--- src/rtl/md_pkg.sv ---
// md_pkg: shared op/state encodings for the multiply/divide sequencer
package md_pkg;
  localparam int MD_ITER = 32;
  localparam logic [1:0] MD_MULT = 2'b00;
  localparam logic [1:0] MD_MULTU = 2'b01;
  localparam logic [1:0] MD_DIV = 2'b10;
  localparam logic [1:0] MD_DIVU = 2'b11;
  typedef enum logic [1:0] {S_IDLE, S_CALC, S_FIX} state_t;
endpackage

--- src/rtl/ex_md_step.sv ---
// ex_md_step: one shift-add multiply or restoring-divide iteration
module ex_md_step #(
  parameter int WIDTH = 32
) (
  input  logic [2*WIDTH:0] acc,
  input  logic [WIDTH-1:0] opnd,
  input  logic             div,
  output logic [2*WIDTH:0] nxt
);
  logic [WIDTH:0] sum;
  logic [WIDTH+1:0] sh;
  logic [WIDTH:0] diff;
  logic ge;
  always_comb begin
    sum = {1'b0, acc[2*WIDTH-1:WIDTH]} + (acc[0] ? {1'b0, opnd} : '0);
    sh = {acc[2*WIDTH:WIDTH], acc[WIDTH-1]};
    ge = sh >= {2'b0, opnd};
    diff = sh[WIDTH:0] - {1'b0, opnd};
    nxt = div ? {ge ? diff : sh[WIDTH:0], acc[WIDTH-2:0], ge} : {1'b0, sum, acc[WIDTH-1:1]};
  end
endmodule

--- src/rtl/ex_muldiv_ctrl.sv ---
// ex_muldiv_ctrl: iterative MULT/MULTU/DIV/DIVU sequencer owning HI/LO
module ex_muldiv_ctrl import md_pkg::*; #(
  parameter int WIDTH = 32,
  parameter int ITER = MD_ITER
) (
  input  logic             clk,
  input  logic             reset,
  input  logic             EX_md_start,
  input  logic [1:0]       EX_md_op,
  input  logic [WIDTH-1:0] EX_rd1,
  input  logic [WIDTH-1:0] EX_alu_in2,
  input  logic             EX_hi_we,
  input  logic             EX_lo_we,
  output logic             EX_md_busy,
  output logic             EX_md_done,
  output logic [WIDTH-1:0] EX_md_hi,
  output logic [WIDTH-1:0] EX_md_lo
);
  localparam int CW = $clog2(ITER + 1);
  state_t state_q, state_d;
  logic [CW-1:0] cnt_q, cnt_d;
  logic [2*WIDTH:0] acc_q, acc_d, acc_nxt;
  logic [WIDTH-1:0] opnd_q, opnd_d, hi_q, hi_d, lo_q, lo_d, ma, mb, quo, rem;
  logic [2*WIDTH-1:0] prod;
  logic div_q, div_d, nres_q, nres_d, nrem_q, nrem_d, busy_q, busy_d, done_q, done_d;
  logic sgn, sa, sb;
  ex_md_step #(.WIDTH(WIDTH)) u_step (.acc(acc_q), .opnd(opnd_q), .div(div_q), .nxt(acc_nxt));
  always_comb begin
    sgn = EX_md_op inside {MD_MULT, MD_DIV};
    sa = sgn & EX_rd1[WIDTH-1];
    sb = sgn & EX_alu_in2[WIDTH-1];
    ma = sa ? -EX_rd1 : EX_rd1;
    mb = sb ? -EX_alu_in2 : EX_alu_in2;
    prod = nres_q ? -acc_q[2*WIDTH-1:0] : acc_q[2*WIDTH-1:0];
    quo = nres_q ? -acc_q[WIDTH-1:0] : acc_q[WIDTH-1:0];
    rem = nrem_q ? -acc_q[2*WIDTH-1:WIDTH] : acc_q[2*WIDTH-1:WIDTH];
    state_d = state_q;
    cnt_d = cnt_q;
    acc_d = acc_q;
    opnd_d = opnd_q;
    div_d = div_q;
    nres_d = nres_q;
    nrem_d = nrem_q;
    hi_d = hi_q;
    lo_d = lo_q;
    done_d = 1'b0;
    unique case (state_q)
      S_IDLE:
        if (EX_md_start) begin
          div_d = EX_md_op inside {MD_DIV, MD_DIVU};
          acc_d = {{(WIDTH+1){1'b0}}, div_d ? ma : mb};
          opnd_d = div_d ? mb : ma;
          nres_d = sa ^ sb;
          nrem_d = sa;
          cnt_d = CW'(ITER);
          state_d = S_CALC;
        end else begin
          hi_d = EX_hi_we ? EX_rd1 : hi_q;
          lo_d = EX_lo_we ? EX_rd1 : lo_q;
        end
      S_CALC:
        if (cnt_q != '0) begin
          acc_d = acc_nxt;
          cnt_d = cnt_q - CW'(1);
        end else state_d = S_FIX;
      S_FIX: begin
        hi_d = div_q ? rem : prod[2*WIDTH-1:WIDTH];
        lo_d = div_q ? quo : prod[WIDTH-1:0];
        done_d = 1'b1;
        state_d = S_IDLE;
      end
      default: state_d = S_IDLE;
    endcase
    busy_d = state_d != S_IDLE;
  end
  always_ff @(posedge clk) begin
    if (reset) begin
      state_q <= S_IDLE;
      cnt_q <= '0;
      acc_q <= '0;
      opnd_q <= '0;
      div_q <= 1'b0;
      nres_q <= 1'b0;
      nrem_q <= 1'b0;
      hi_q <= '0;
      lo_q <= '0;
      busy_q <= 1'b0;
      done_q <= 1'b0;
    end else begin
      state_q <= state_d;
      cnt_q <= cnt_d;
      acc_q <= acc_d;
      opnd_q <= opnd_d;
      div_q <= div_d;
      nres_q <= nres_d;
      nrem_q <= nrem_d;
      hi_q <= hi_d;
      lo_q <= lo_d;
      busy_q <= busy_d;
      done_q <= done_d;
    end
  end
  assign EX_md_busy = busy_q;
  assign EX_md_done = done_q;
  assign EX_md_hi = hi_q;
  assign EX_md_lo = lo_q;
endmodule

--- config.mk ---
export PLATFORM = asap7
export DESIGN_NAME = ex_muldiv_ctrl
export DESIGN_NICKNAME = d
export VERILOG_FILES = /design/src/rtl/md_pkg.sv /design/src/rtl/ex_md_step.sv /design/src/rtl/ex_muldiv_ctrl.sv
export SDC_FILE = /design/constraint.sdc
export NUM_CORES = 1
export LEC_CHECK = 0
export BUFFER_PORTS_ARGS = -buffer_cell BUFx4_ASAP7_75t_R
export CAP_MARGIN = 20
export CORE_MARGIN = 1
export CORE_UTILIZATION = 44
export CORNER = TC
export DETAILED_ROUTE_END_ITERATION = 16
export PLACE_DENSITY_LB_ADDON = 0.08
export SLEW_MARGIN = 20
export SYNTH_ARGS = -nofsm -noshare
export SYNTH_HDL_FRONTEND = slang
export SYNTH_HIERARCHICAL = 1
export SYNTH_MINIMUM_KEEP_SIZE = 0
export SYNTH_SLANG_ARGS = --single-unit
export TNS_END_PERCENT = 20
--- constraint.sdc ---
# times in ps, capacitances in fF
create_clock -name clk -period 2080 [get_ports clk]
set_input_delay 416 -clock clk [delete_from_list [all_inputs] [get_ports clk]]
set_output_delay 416 -clock clk [all_outputs]
set_load 2 [all_outputs]
==> parameters.txt, run 1 <==
Parameter                              Value

STA
  Final max-slew violation count    0
  Setup violators final    0
  Unrepaired setup endpoints after global routing    false
  Achievable clock frequency    1.31 GHz
  Hold Violations, Final    0
  Worst-margin pin slew    259 ps
  Period minus WS final    766 ps
  Setup TNS    0 ps
  Worst slew slack as a fraction of its limit    0.192
  Worst Skew    9.39 ps
  Final period utilization    0.368

Synth
  Share of the yosys chip area belonging to registers    0.172
  Nets in the synthesized netlist    2,694
  Post-synth top flop    DFFHQNx1
  Simple-gate share of the synthesized area    0.269
  Mean instance size in the synthesized netlist    0.112 um^2
  Distinct cell type count of the synthesized netlist    49
  Flops & latches, synth    174
  Arithmetic-cell share of the synthesized area counting full adders, half adders and majority gates    0.0174
  Cell count after synthesis    2,621
  Mapped Area    295 um^2
  Post-synthesis share of cell area spent on xor and xnor gates    0.141
  Combinational family with the most area after synthesis    compound AO/OA/AOI/OAI gates
  Fraction of the mapped netlist area in compound gates    0.306
  Synth warnings    33
  Proportion of register bits with asynchronous set or reset after synthesis    0

Cells and area
  Signed area change from the synthesized netlist to the final layout    5.37%
  Share of post-route cells with drive strength above 1    0.422
  Final nets    2,666
  Inserted Diodes    0
  Final cell area excluding filler cells    310 um^2
  Count of fill cells added during filler insertion    3,624

Route
  DR vias/cell    8.82
  TritonRoute pass-1 iters    4
  Number of violations reported at the end of detailed-routing iteration 0    707
  Via count of the routed design    25,100
  Final Routed Wirelength    9.16 mm
  Count of antenna-violating nets left after detailed routing    0
  Average wire per standard cell    3.22 um
  Detail Route M4 WL    1.07 mm
  Post-route M2 wirelength    3.69 mm
  DRC errors left    0
  M3 wire length    4.26 mm

Critical path
  Worst setup path start    acc_q[43]
  Series of cell instances along the critical path    INVx1, XNOR2x2, AND2x2, AO32x1, AO221x1, AO221x1, NAND2x1, AO21x1, NAND2x2, AND4x1, AO221x1, INVx1, OR3x1, OA21x2, NOR2x1
  Critical Path AT    832 ps
  Slowest stage cell, crit path    NAND2x2
  Critical path startpoint category    register
  Critical-path maximum fanout    27
  Capturing element type of the critical path    register
  Largest delay share family, worst path    simple AND/OR/NAND/NOR gates
  Critical path class    register to register
  Peak per-stage delay on the critical path    109 ps
  Required time at the worst-slack endpoint    2147 ps
  Worst path most repeated cell    AO221x1
  Reg-to-reg critical path startpoint    acc_q[43]
  CP bufs+invs    2

GRT
  Global-route wire length before repair    13.2 mm
  Largest net degree at the start of global routing    89
  Number of global-route vias before repair    21,700
  Overall overflow remaining after global route    0
  GRT Resource Usage Total    0.139

Clock tree
  Deepest level of the CTS H-tree    4
  Root Driver    BUFx8
  Number of buffers added by the clock tree synthesis step    17
  Clock tree sinks    174
  Clock-pin slew of the registers on the worst-case setup and hold paths    15 ps
  TritonCTS clock tree    built
  Hold buffers post-CTS    0
  Worst-Skew Late Latency    85 ps
  Bufs on Longest Clock Path    2
  Post-CTS setup buffers    0
  Quantity of gates resized following cts    0

Placement
  Hpwl dp    7.14 mm
  Number of buffers added on ports    136
  Post-detailed-placement cell area    301 um^2
  Final weighted congestion of routability-driven global placement    0.613

Floorplanning
  Core Region    662 um^2
  Site Rows    95
  I/O pin count    137
  Horizontal extent of the die    27.9 um
  Die footprint    777 um^2
  Initial Util    0.445
  Vertical die dimension    27.9 um

Run
  Max-capacitance violation count    0

Pwr
  Switching power summed over all nets    193 uW
  Max VDD drop    0.967 mV
  Reg power frac    0.266
  Static leakage power    0.306 uW
  Ratio of total power to cell area    1610 nW/um^2
  Share of total power consumed by net switching    0.387
  Clock share of power    0.241
  Relative contribution of combinational cells to total power    0.492
  Cell-internal power    306 uW

Hold path
  Hold Crit Class    register to register
  Start point of the worst min-delay path    EX_md_lo[28]

Outcome
  Run status    finished clean
==> kinds of logic after synthesis <==
family | Yosys count
adder cells (fa/ha/maj) | 38
AND/OR/NAND/NOR | 860
AO/OA/AOI/OAI | 816
buffers and inverters | 475
flip-flops | 174
XOR/XNOR | 258
==> per-layer routing <==
| metal | share of wire | GRT usage |
|---|---|---|
| M5 | 0.015 | 0.0179 |
| M7 | 0 | 0 |
| M2 | 0.40 | 0.341 |
| M4 | 0.12 | 0.0474 |
| M3 | 0.46 | 0.269 |
| M6 | 0.00011 | 0 |
==> sequential cells by signal (all words and copies together), names as in the netlist <==
name	count
acc_q	65
EX_md_hi	32
EX_md_lo	32
opnd_q	32
cnt_q	6
state_q	2
EX_md_busy	1
EX_md_done	1
div_q	1
nrem_q	1
nres_q	1
==> Yosys cell counts, types with 48 or more instances <==
cell type / number / share of area
AND4x1: 88 / 0.030
BUFx2: 161 / 0.040
XOR2x2: 48 / 0.026
NAND2x1: 94 / 0.028
AO21x1: 288 / 0.086
OA21x2: 181 / 0.063
AND2x2: 238 / 0.071
AND3x1: 103 / 0.031
OR3x1: 100 / 0.030
NOR2x1: 98 / 0.029
XNOR2x2: 200 / 0.11
DFFHQNx1: 174 / 0.17
OA211x2: 124 / 0.049
INVx1: 277 / 0.041
==> cell type report <==
type,instances,area [um^2],area share
repair buffers,151,15.2,0.0490
well taps,238,6.94,0.0224
flip-flops and latches,174,50.8,0.164
clock buffers,19,6.18,0.0199
inverters,277,12.2,0.0392
clock inverters,13,3.06,0.00987
multi-input cells,1972,216,0.696
==> power groups by stage <==
stage / sequential (uW) / clock [uW] / combinational [uW]
after global placement: 136 / 0 / 242
after CTS: 133 / 121 / 244
after detailed placement: 136 / 0 / 243
final: 133 / 121 / 246
after floorplan: 131 / 0 / 209
after global routing: 134 / 124 / 255
==> layout by cell type (no fill, tap or decap), types with 100 or more instances in the layout <==
cell type,instances
AND3x1,103
INVx1,273
OR3x1,100
DFFHQNx1,173
OA21x2,181
AO21x1,288
XNOR2x2,200
OA211x2,124
AND2x2,238
BUFx4,136
==> worst paths after layout <==
path | end | slack, ps | cells past startpoint
setup / recovery | acc_q[34] | 1314 | 15
hold / removal | EX_md_lo[28] | 58 | 1
setup reg to reg | acc_q[34] | 1314 | 15
hold reg to reg | EX_md_lo[28] | 58 | 1
==> through the flow <==
step	hold WS, ps	instances	total power [uW]	util	setup slack, ps
after floorplan	56.4	2621	340	-	1340
after global placement	58.2	2812	378	0.455	1261
after detailed placement	58.2	2812	379	0.455	1255
after CTS	58.8	2844	497	0.469	1333
after global routing	60.5	2844	512	0.469	1299
final	58.1	2844	500	0.469	1314
No activity file was read; power rests on OpenSTA's default activity.
==> inputs of run 2 (changes only) <==
--- a/config.mk
+++ b/config.mk
@@ -5,6 +5,7 @@
 export SDC_FILE = /design/constraint.sdc
 export NUM_CORES = 1
 export LEC_CHECK = 0
+export ABC_AREA = 1
 export BUFFER_PORTS_ARGS = -buffer_cell BUFx4_ASAP7_75t_R
 export CAP_MARGIN = 20
 export CORE_MARGIN = 1
==> constraint.sdc (replaced) <==
# times in ps, capacitances in fF
create_clock -name clk -period 670 [get_ports clk]
set_input_delay 134 -clock clk [delete_from_list [all_inputs] [get_ports clk]]
set_output_delay 134 -clock clk [all_outputs]
set_load 2 [all_outputs]
==> run 2 against run 1 <==
Highest routed layer is now M5. Fmax increased by 49%. Critical endpoint is now acc_q[58]. Register-to-register slack got worse by 1200 ps. First-iteration DRC count decreased by 44%. Routed wire length increased by 15%. Cell count increased by 22%. Worst hold slack improved by 1.0 ps. Synthesized cell count increased by 22%.
==> parameters.txt, run 2 <==
Parameter                              Value

Critical path
  Worst setup path start    acc_q[0]
  Series of cell instances along the critical path    INVx3, BUFx3, AND3x1, NOR2x2, NAND2x2, NOR2x1, NAND2x1, NOR2x1, INVx1, AOI21x1, NOR3x1, OAI21x1, NAND2x1, AO32x1
  Critical-path maximum fanout    21 (-22%)
  Required time at the worst-slack endpoint    735 ps (-1411 ps)
  Peak per-stage delay on the critical path    79 ps (-30 ps)
  Capturing element type of the critical path    register
  Critical path class    register to register
  Critical path startpoint category    register
  Critical Path AT    579 ps (-254 ps)
  Reg-to-reg critical path startpoint    acc_q[0]
  Slowest stage cell, crit path    DFFHQNx1

Floorplanning
  Initial Util    0.444 (-0.000855)
  I/O pin count    137 (unchanged)
  Site Rows    102 (+7.4%)
  Horizontal extent of the die    29.7 um (+6.7%)
  Die footprint    885 um^2 (+14%)
  Vertical die dimension    29.7 um (+6.7%)
  Core Region    763 um^2 (+15%)

Outcome
  Run status    finished clean

Route
  Number of violations reported at the end of detailed-routing iteration 0    393 (-44%)
  Via count of the routed design    27,500 (+9.6%)
  Average wire per standard cell    3.03 um (-6.0%)
  Final Routed Wirelength    10.5 mm (+15%)
  TritonRoute pass-1 iters    4 (unchanged)
  Detail Route M4 WL    763 um (-29%)
  Count of antenna-violating nets left after detailed routing    0 (unchanged)
  DR vias/cell    7.91 (-10%)
  Post-route M2 wirelength    3.96 mm (+7.3%)
  M3 wire length    5.49 mm (+29%)
  DRC errors left    0 (unchanged)

GRT
  GR Layer Usage M3    0.307 (+0.0374)
  M4 routing resource usage after global routing    0.0272 (-0.0202)
  GRT Resource Usage Total    0.141 (+0.00216)
  Fraction of M2 tracks used by global routing    0.315 (-0.0259)
  Number of global-route vias before repair    24,400 (+12%)
  Largest net degree at the start of global routing    66 (-26%)
  Global-route wire length before repair    15.0 mm (+14%)
  Most Crowded Layer GR    M2
  Overall overflow remaining after global route    0 (unchanged)

Clock tree
  Number of buffers added by the clock tree synthesis step    17 (unchanged)
  Root Driver    BUFx8
  Hold buffers post-CTS    0 (unchanged)
  Deepest level of the CTS H-tree    4 (unchanged)
  Worst-Skew Late Latency    89 ps (+4 ps)
  Bufs on Longest Clock Path    2 (unchanged)
  Post-CTS setup buffers    0 (unchanged)
  Clock tree sinks    174 (unchanged)
  Clock-pin slew of the registers on the worst-case setup and hold paths    18 ps (+3 ps)
  Quantity of gates resized following cts    0 (unchanged)
  TritonCTS clock tree    built

Synth
  Most frequently used cell type in the post-synthesis netlist    INVx1
  Cells taking the most area after synthesis    DFFHQNx1 (15%), AOI21x1 (12%), NOR2x1 (10%)
  Distinct cell type count of the synthesized netlist    46 (-6.1%)
  Post-synth top flop    DFFHQNx1
  Proportion of register bits with asynchronous set or reset after synthesis    0 (unchanged)
  Cell count after synthesis    3,186 (+22%)
  Flops & latches, synth    174 (unchanged)
  Cell type with the highest aggregate area in the netlist    DFFHQNx1
  Share of the yosys chip area belonging to registers    0.150 (-0.0225)
  Fraction of post-synthesis cell area in the top cell type by area    0.150 (-0.0225)
  Top post-synthesis cells by count    INVx1 (445), NOR2x1 (398), AOI21x1 (363), NAND2x1 (362), OAI21x1 (251)
  Nets in the synthesized netlist    3,259 (+21%)
  Mean instance size in the synthesized netlist    0.106 um^2 (-5.4%)
  Mapped Area    339 um^2 (+15%)
  Synth warnings    33 (unchanged)

Cells and area
  Share of post-route cells with drive strength above 1    0.221 (-0.200)
  Final nets    3,277 (+23%)
  Largest register FFs    65 (unchanged)
  Fin cells    3,473 (+22%)
  Final cell area excluding filler cells    358 um^2 (+15%)
  Top register by number of flip-flops    acc_q
  Most frequent cells in the layout    INVx1 (439), NOR2x1 (398), AOI21x1 (363)
  Signed area change from the synthesized netlist to the final layout    5.54%
  Inserted Diodes    0 (unchanged)
  Commonest non-fill, non-tap cell in the layout    INVx1

STA
  Setup violators final    0 (unchanged)
  Final period utilization    0.766 (+0.398)
  Final max-slew violation count    0 (unchanged)
  Achievable clock frequency    1.95 GHz (+49%)
  Smallest setup slack after layout    157 ps (-1158 ps)
  Worst-margin pin slew    247 ps (-11.9 ps)
  Worst Skew    13.5 ps (+4.12 ps)
  Setup TNS    0 ps (unchanged)
  Unrepaired setup endpoints after global routing    false
  Worst slew slack as a fraction of its limit    0.229 (+0.0371)
  Period minus WS final    513 ps (-252 ps)
  Hold Violations, Final    0 (unchanged)

Placement
  Hpwl dp    8.86 mm (+24%)
  Instance count after placement with tap cells included    3,439 (+22%)
  Final weighted congestion of routability-driven global placement    0.650 (+5.9%)
  Post-detailed-placement cell area    348 um^2 (+16%)
  Number of buffers added on ports    136 (unchanged)
  Pre-CTS WS    160 ps (-1095 ps)

Pwr
  Max VDD drop    2.47 mV (+160%)
  Final total power    1630 uW (+230%)
  Ratio of total power to cell area    4560 nW/um^2 (+180%)
  Static leakage power    0.324 uW (+5.9%)

Run
  Max-capacitance violation count    0 (unchanged)

Hold path
  Start point of the worst min-delay path    EX_md_lo[1]
  Hold Crit Class    register to register
run 2: changes by cell type after synthesis, sizes merged, moves of 54 or more:
cell	before	now
AOI21	26	363
NOR2	98	430
NAND2	95	404
OAI21	35	251
INV	277	467
XNOR2	210	26
OA211	124	6
AND2	239	133
AND4	88	11
OA21	181	127
run 2: kinds of logic (layout without fill, tap and decap cells):
kind of cell,Yosys count,after routing,synth area share
compound gates,1077,1077,0.351
xor+xnor,120,120,0.0569
fa+ha+maj,4,4,0.00198
buf+inv,636,667,0.106
flops,174,174,0.150
simple gates,1175,1175,0.334
run 2: critical path: cells and delay by family, from the launching register on:
kind                   cells  cell delay (ps)
AND/OR/NAND/NOR            8              229
buffers and inverters      3               97
AO/OA/AOI/OAI              3               61
flip-flops                 1               79
run 2: power breakdown:
part	switching (uW)	internal (uW)	total, uW
sequential	40.4	367	407
clock	164	222	386
combinational	530	307	837
run 2: area by class of cell:
type                       count  area (um^2)
fill                        4375          405
clock inverter                11         2.84
timing repair buffer         168         17.0
inverter                     467         20.9
sequential                   174         50.7
multi-input combinational   2376          252
tap                          256         7.46
clock buffer                  21         6.50
run 2: worst paths after layout:
path	cells after the start	end	slack, ps
hold / removal	1	EX_md_lo[1]	59
setup / recovery	14	acc_q[58]	157
hold reg to reg	1	EX_md_lo[1]	59
setup reg to reg	14	acc_q[58]	157
run 2: per-stage QoR:
stage / hold WS (ps) / util
after CTS: 59.7 / 0.468
after detailed placement: 58.8 / 0.456
after global placement: 59.1 / 0.456
after global routing: 62.2 / 0.469
final: 59.1 / 0.469
after floorplan: 56.5 / -
run 2: layer usage:
metal | vias up | part of all wire
M1 | 10400 | -
M2 | 15500 | 0.38
M3 | 1380 | 0.52
M4 | 188 | 0.073
M5 | 0 | 0.028
M6 | 0 | 0
M7 | - | 0
==> inputs of run 3 (changes only) <==
==> constraint.sdc (replaced) <==
# times in ps, capacitances in fF
create_clock -name clk -period 460 [get_ports clk]
set_input_delay 92 -clock clk [delete_from_list [all_inputs] [get_ports clk]]
set_output_delay 92 -clock clk [all_outputs]
set_load 2 [all_outputs]
==> run 3 against run 2 <==
Non-clock buffer count rose by 91. Clock skew fell by 0.90 ps. Routed wire length grew 2.0%. Power increased by 45%. Register-to-register slack worse by 150 ps.
==> parameters.txt, run 3 (synthesized netlist as in run 2, its figures left out) <==
Parameter                              Value

Outcome
  Run status    finished clean

GRT
  Number of global-route vias before repair    24,700 (+1.3%)
  Global-route wire length before repair    15.3 mm (+1.4%)
  Fraction of M2 tracks used by global routing    0.321 (+0.00636)
  Most Crowded Layer GR    M2
  GR Layer Usage M3    0.313 (+0.00616)
  Largest net degree at the start of global routing    72 (+9.1%)
  M4 routing resource usage after global routing    0.0291 (+0.00190)
  Overall overflow remaining after global route    0 (unchanged)
  GRT Resource Usage Total    0.143 (+0.00256)

Clock tree
  Clock tree sinks    174 (unchanged)
  Worst-Skew Late Latency    88 ps (about the same)
  TritonCTS clock tree    built
  Deepest level of the CTS H-tree    4 (unchanged)
  Bufs on Longest Clock Path    2 (unchanged)
  Clock-pin slew of the registers on the worst-case setup and hold paths    17 ps (about the same)
  Hold buffers post-CTS    0 (unchanged)
  Root Driver    BUFx8
  Number of buffers added by the clock tree synthesis step    17 (unchanged)

Cells and area
  Final cell area excluding filler cells    366 um^2 (+2.3%)
  Share of post-route cells with drive strength above 1    0.244 (+0.0229)
  Largest register FFs    65 (unchanged)
  Area taken by multi-input logic gates    252 um^2 (about the same)
  Sequential cell area    50.7 um^2 (unchanged)
  Commonest non-fill, non-tap cell in the layout    INVx1
  Top register by number of flip-flops    acc_q
  Inserted Diodes    0 (unchanged)
  Most frequent cells in the layout    INVx1 (438), NOR2x1 (398), AOI21x1 (363)
  Signed area change from the synthesized netlist to the final layout    8.00%
  Final nets    3,368 (+2.8%)
  Count of fill cells added during filler insertion    4,320 (-1.3%)

Critical path
  Largest delay share family, worst path    simple AND/OR/NAND/NOR gates
  Depth of the worst register-to-register path    15 (+1)
  Capturing element type of the critical path    register
  Slowest stage cell, crit path    DFFHQNx1
  CP bufs+invs    3 (unchanged)
  Critical-path maximum fanout    23 (+9.5%)
  Critical Path AT    515 ps (-64 ps)
  Critical path startpoint category    register
  Reg2reg end    acc_q[62]
  Reg-to-reg critical path startpoint    opnd_q[10]
  Worst path most repeated cell    NAND2x1
  Required time at the worst-slack endpoint    526 ps (-209 ps)
  Peak per-stage delay on the critical path    69 ps (-10 ps)
  Worst reg2reg setup slack    11 ps (-145 ps)
  Critical path class    register to register
  Series of cell instances along the critical path    INVx1, XNOR2x2, NAND2x1, NOR2x1, INVx1, NOR2x1, NAND2x1, NOR2x1, OAI21x1, NAND2x2, BUFx6f, NAND2x1, NAND2x1, NAND2x2, AO32x1

Floorplanning
  Horizontal extent of the die    29.7 um (unchanged)
  Vertical die dimension    29.7 um (unchanged)
  Core Region    763 um^2 (unchanged)
  Site Rows    102 (unchanged)
  I/O pin count    137 (unchanged)
  Die footprint    885 um^2 (unchanged)
  Initial Util    0.444 (unchanged)

STA
  Setup violators final    0 (unchanged)
  Worst slew slack as a fraction of its limit    0.369 (+0.140)
  Achievable clock frequency    2.23 GHz (+14%)
  Unrepaired setup endpoints after global routing    false
  Worst Skew    12.6 ps (-0.902 ps)
  Final max-slew violation count    0 (unchanged)
  Setup TNS    0 ps (unchanged)
  Hold Violations, Final    0 (unchanged)
  Final period utilization    0.975 (+0.209)
  Period minus WS final    449 ps (-64.8 ps)
  Worst-margin pin slew    202 ps (-44.7 ps)

Pwr
  Max VDD drop    3.67 mV (+48%)
  Final total power    2370 uW (+45%)
  Static leakage power    0.342 uW (+5.4%)
  Ratio of total power to cell area    6480 nW/um^2 (+42%)

Route
  Count of antenna-violating nets left after detailed routing    0 (unchanged)
  DR vias/cell    7.82 (-1.2%)
  Number of violations reported at the end of detailed-routing iteration 0    433 (+10%)
  DRC errors left    0 (unchanged)
  TritonRoute pass-1 iters    4 (unchanged)
  Via count of the routed design    27,900 (+1.4%)
  Average wire per standard cell    3.01 um (-0.60%)
  Final Routed Wirelength    10.7 mm (+2.0%)

Placement
  Hpwl dp    9.09 mm (+2.6%)
  Number of buffers added on ports    136 (unchanged)
  Final weighted congestion of routability-driven global placement    0.657 (+1.1%)
  Post-detailed-placement cell area    356 um^2 (+2.4%)

Hold path
  Worst Hold Path EP    EX_md_hi[12]
  Hold Crit Depth    3 (+2)
  Start point of the worst min-delay path    EX_rd1[12]
  Hold Crit Class    primary input to register

Run
  Max-capacitance violation count    0 (unchanged)
[run 3: changes by cell type in the layout (fill, tap and decap cells not counted), sizes merged]
cell	previous run	this run
BUF	189	278
INV	471	473
[run 3: power breakdown]
group | switching, uW | internal (uW) | leakage (uW)
logic | 782 | 467 | 0.292
clock network | 239 | 292 | 0.0113
registers | 55.5 | 534 | 0.0389
total | 1080 | 1290 | 0.342
[run 3: tightest hold or removal path, delay by kind of cell]
kind | cells | cell delay, ps
buffers and inverters | 1 | 29
AO/OA/AOI/OAI | 2 | 38
[run 3: metrics by stage]
| step | hold WS [ps] | setup slack, ps | util | std cells |
|---|---|---|---|---|
| 2_1_floorplan | 56.5 | 8.10 | - | 3186 |
| 3_3_place_gp | 59.3 | 18.4 | 0.467 | 3526 |
| 3_5_place_dp | 59.7 | 16.5 | 0.467 | 3526 |
| 4_1_cts | 49.4 | 6.35 | 0.479 | 3558 |
| 5_1_grt | 50.3 | 0.527 | 0.480 | 3564 |
| 6_report | 57.1 | 11.3 | 0.480 | 3564 |
[run 3: layer usage]
layer	part of all wire	vias up	wire, um
M1	-	10600	-
M2	0.38	15600	4040
M3	0.52	1501	5570
M4	0.077	161	830
M5	0.026	0	279
M6	0	0	0
M7	0	-	0
[run 3: worst max-delay path by stage]
stage / start / to / slack (ps) / cells past startpoint
2_1_floorplan: acc_q[0] / acc_q[51] / 8 / 17
3_3_place_gp: acc_q[0] / acc_q[58] / 18 / 14
3_5_place_dp: acc_q[0] / acc_q[58] / 16 / 14
4_1_cts: opnd_q[13] / acc_q[62] / 6 / 15
5_1_grt: acc_q[0] / acc_q[62] / 0.5 / 15
6_report: opnd_q[10] / acc_q[62] / 11 / 15
[run 3: final cells by class]
cell class | count | share of cell area
Multi-Input combinational cell | 2376 | 0.689
Sequential cell | 174 | 0.139
Timing Repair Buffer | 259 | 0.0702
Inverter | 467 | 0.0573
Tap cell | 256 | 0.0204
Clock buffer | 19 | 0.0159
Clock inverter | 13 | 0.00821
[run 3: timing repair]
item	4_1_cts	5_1_grt
gates resized for setup	0	6
setup endpoints to repair	0	9
setup buffers	0	6
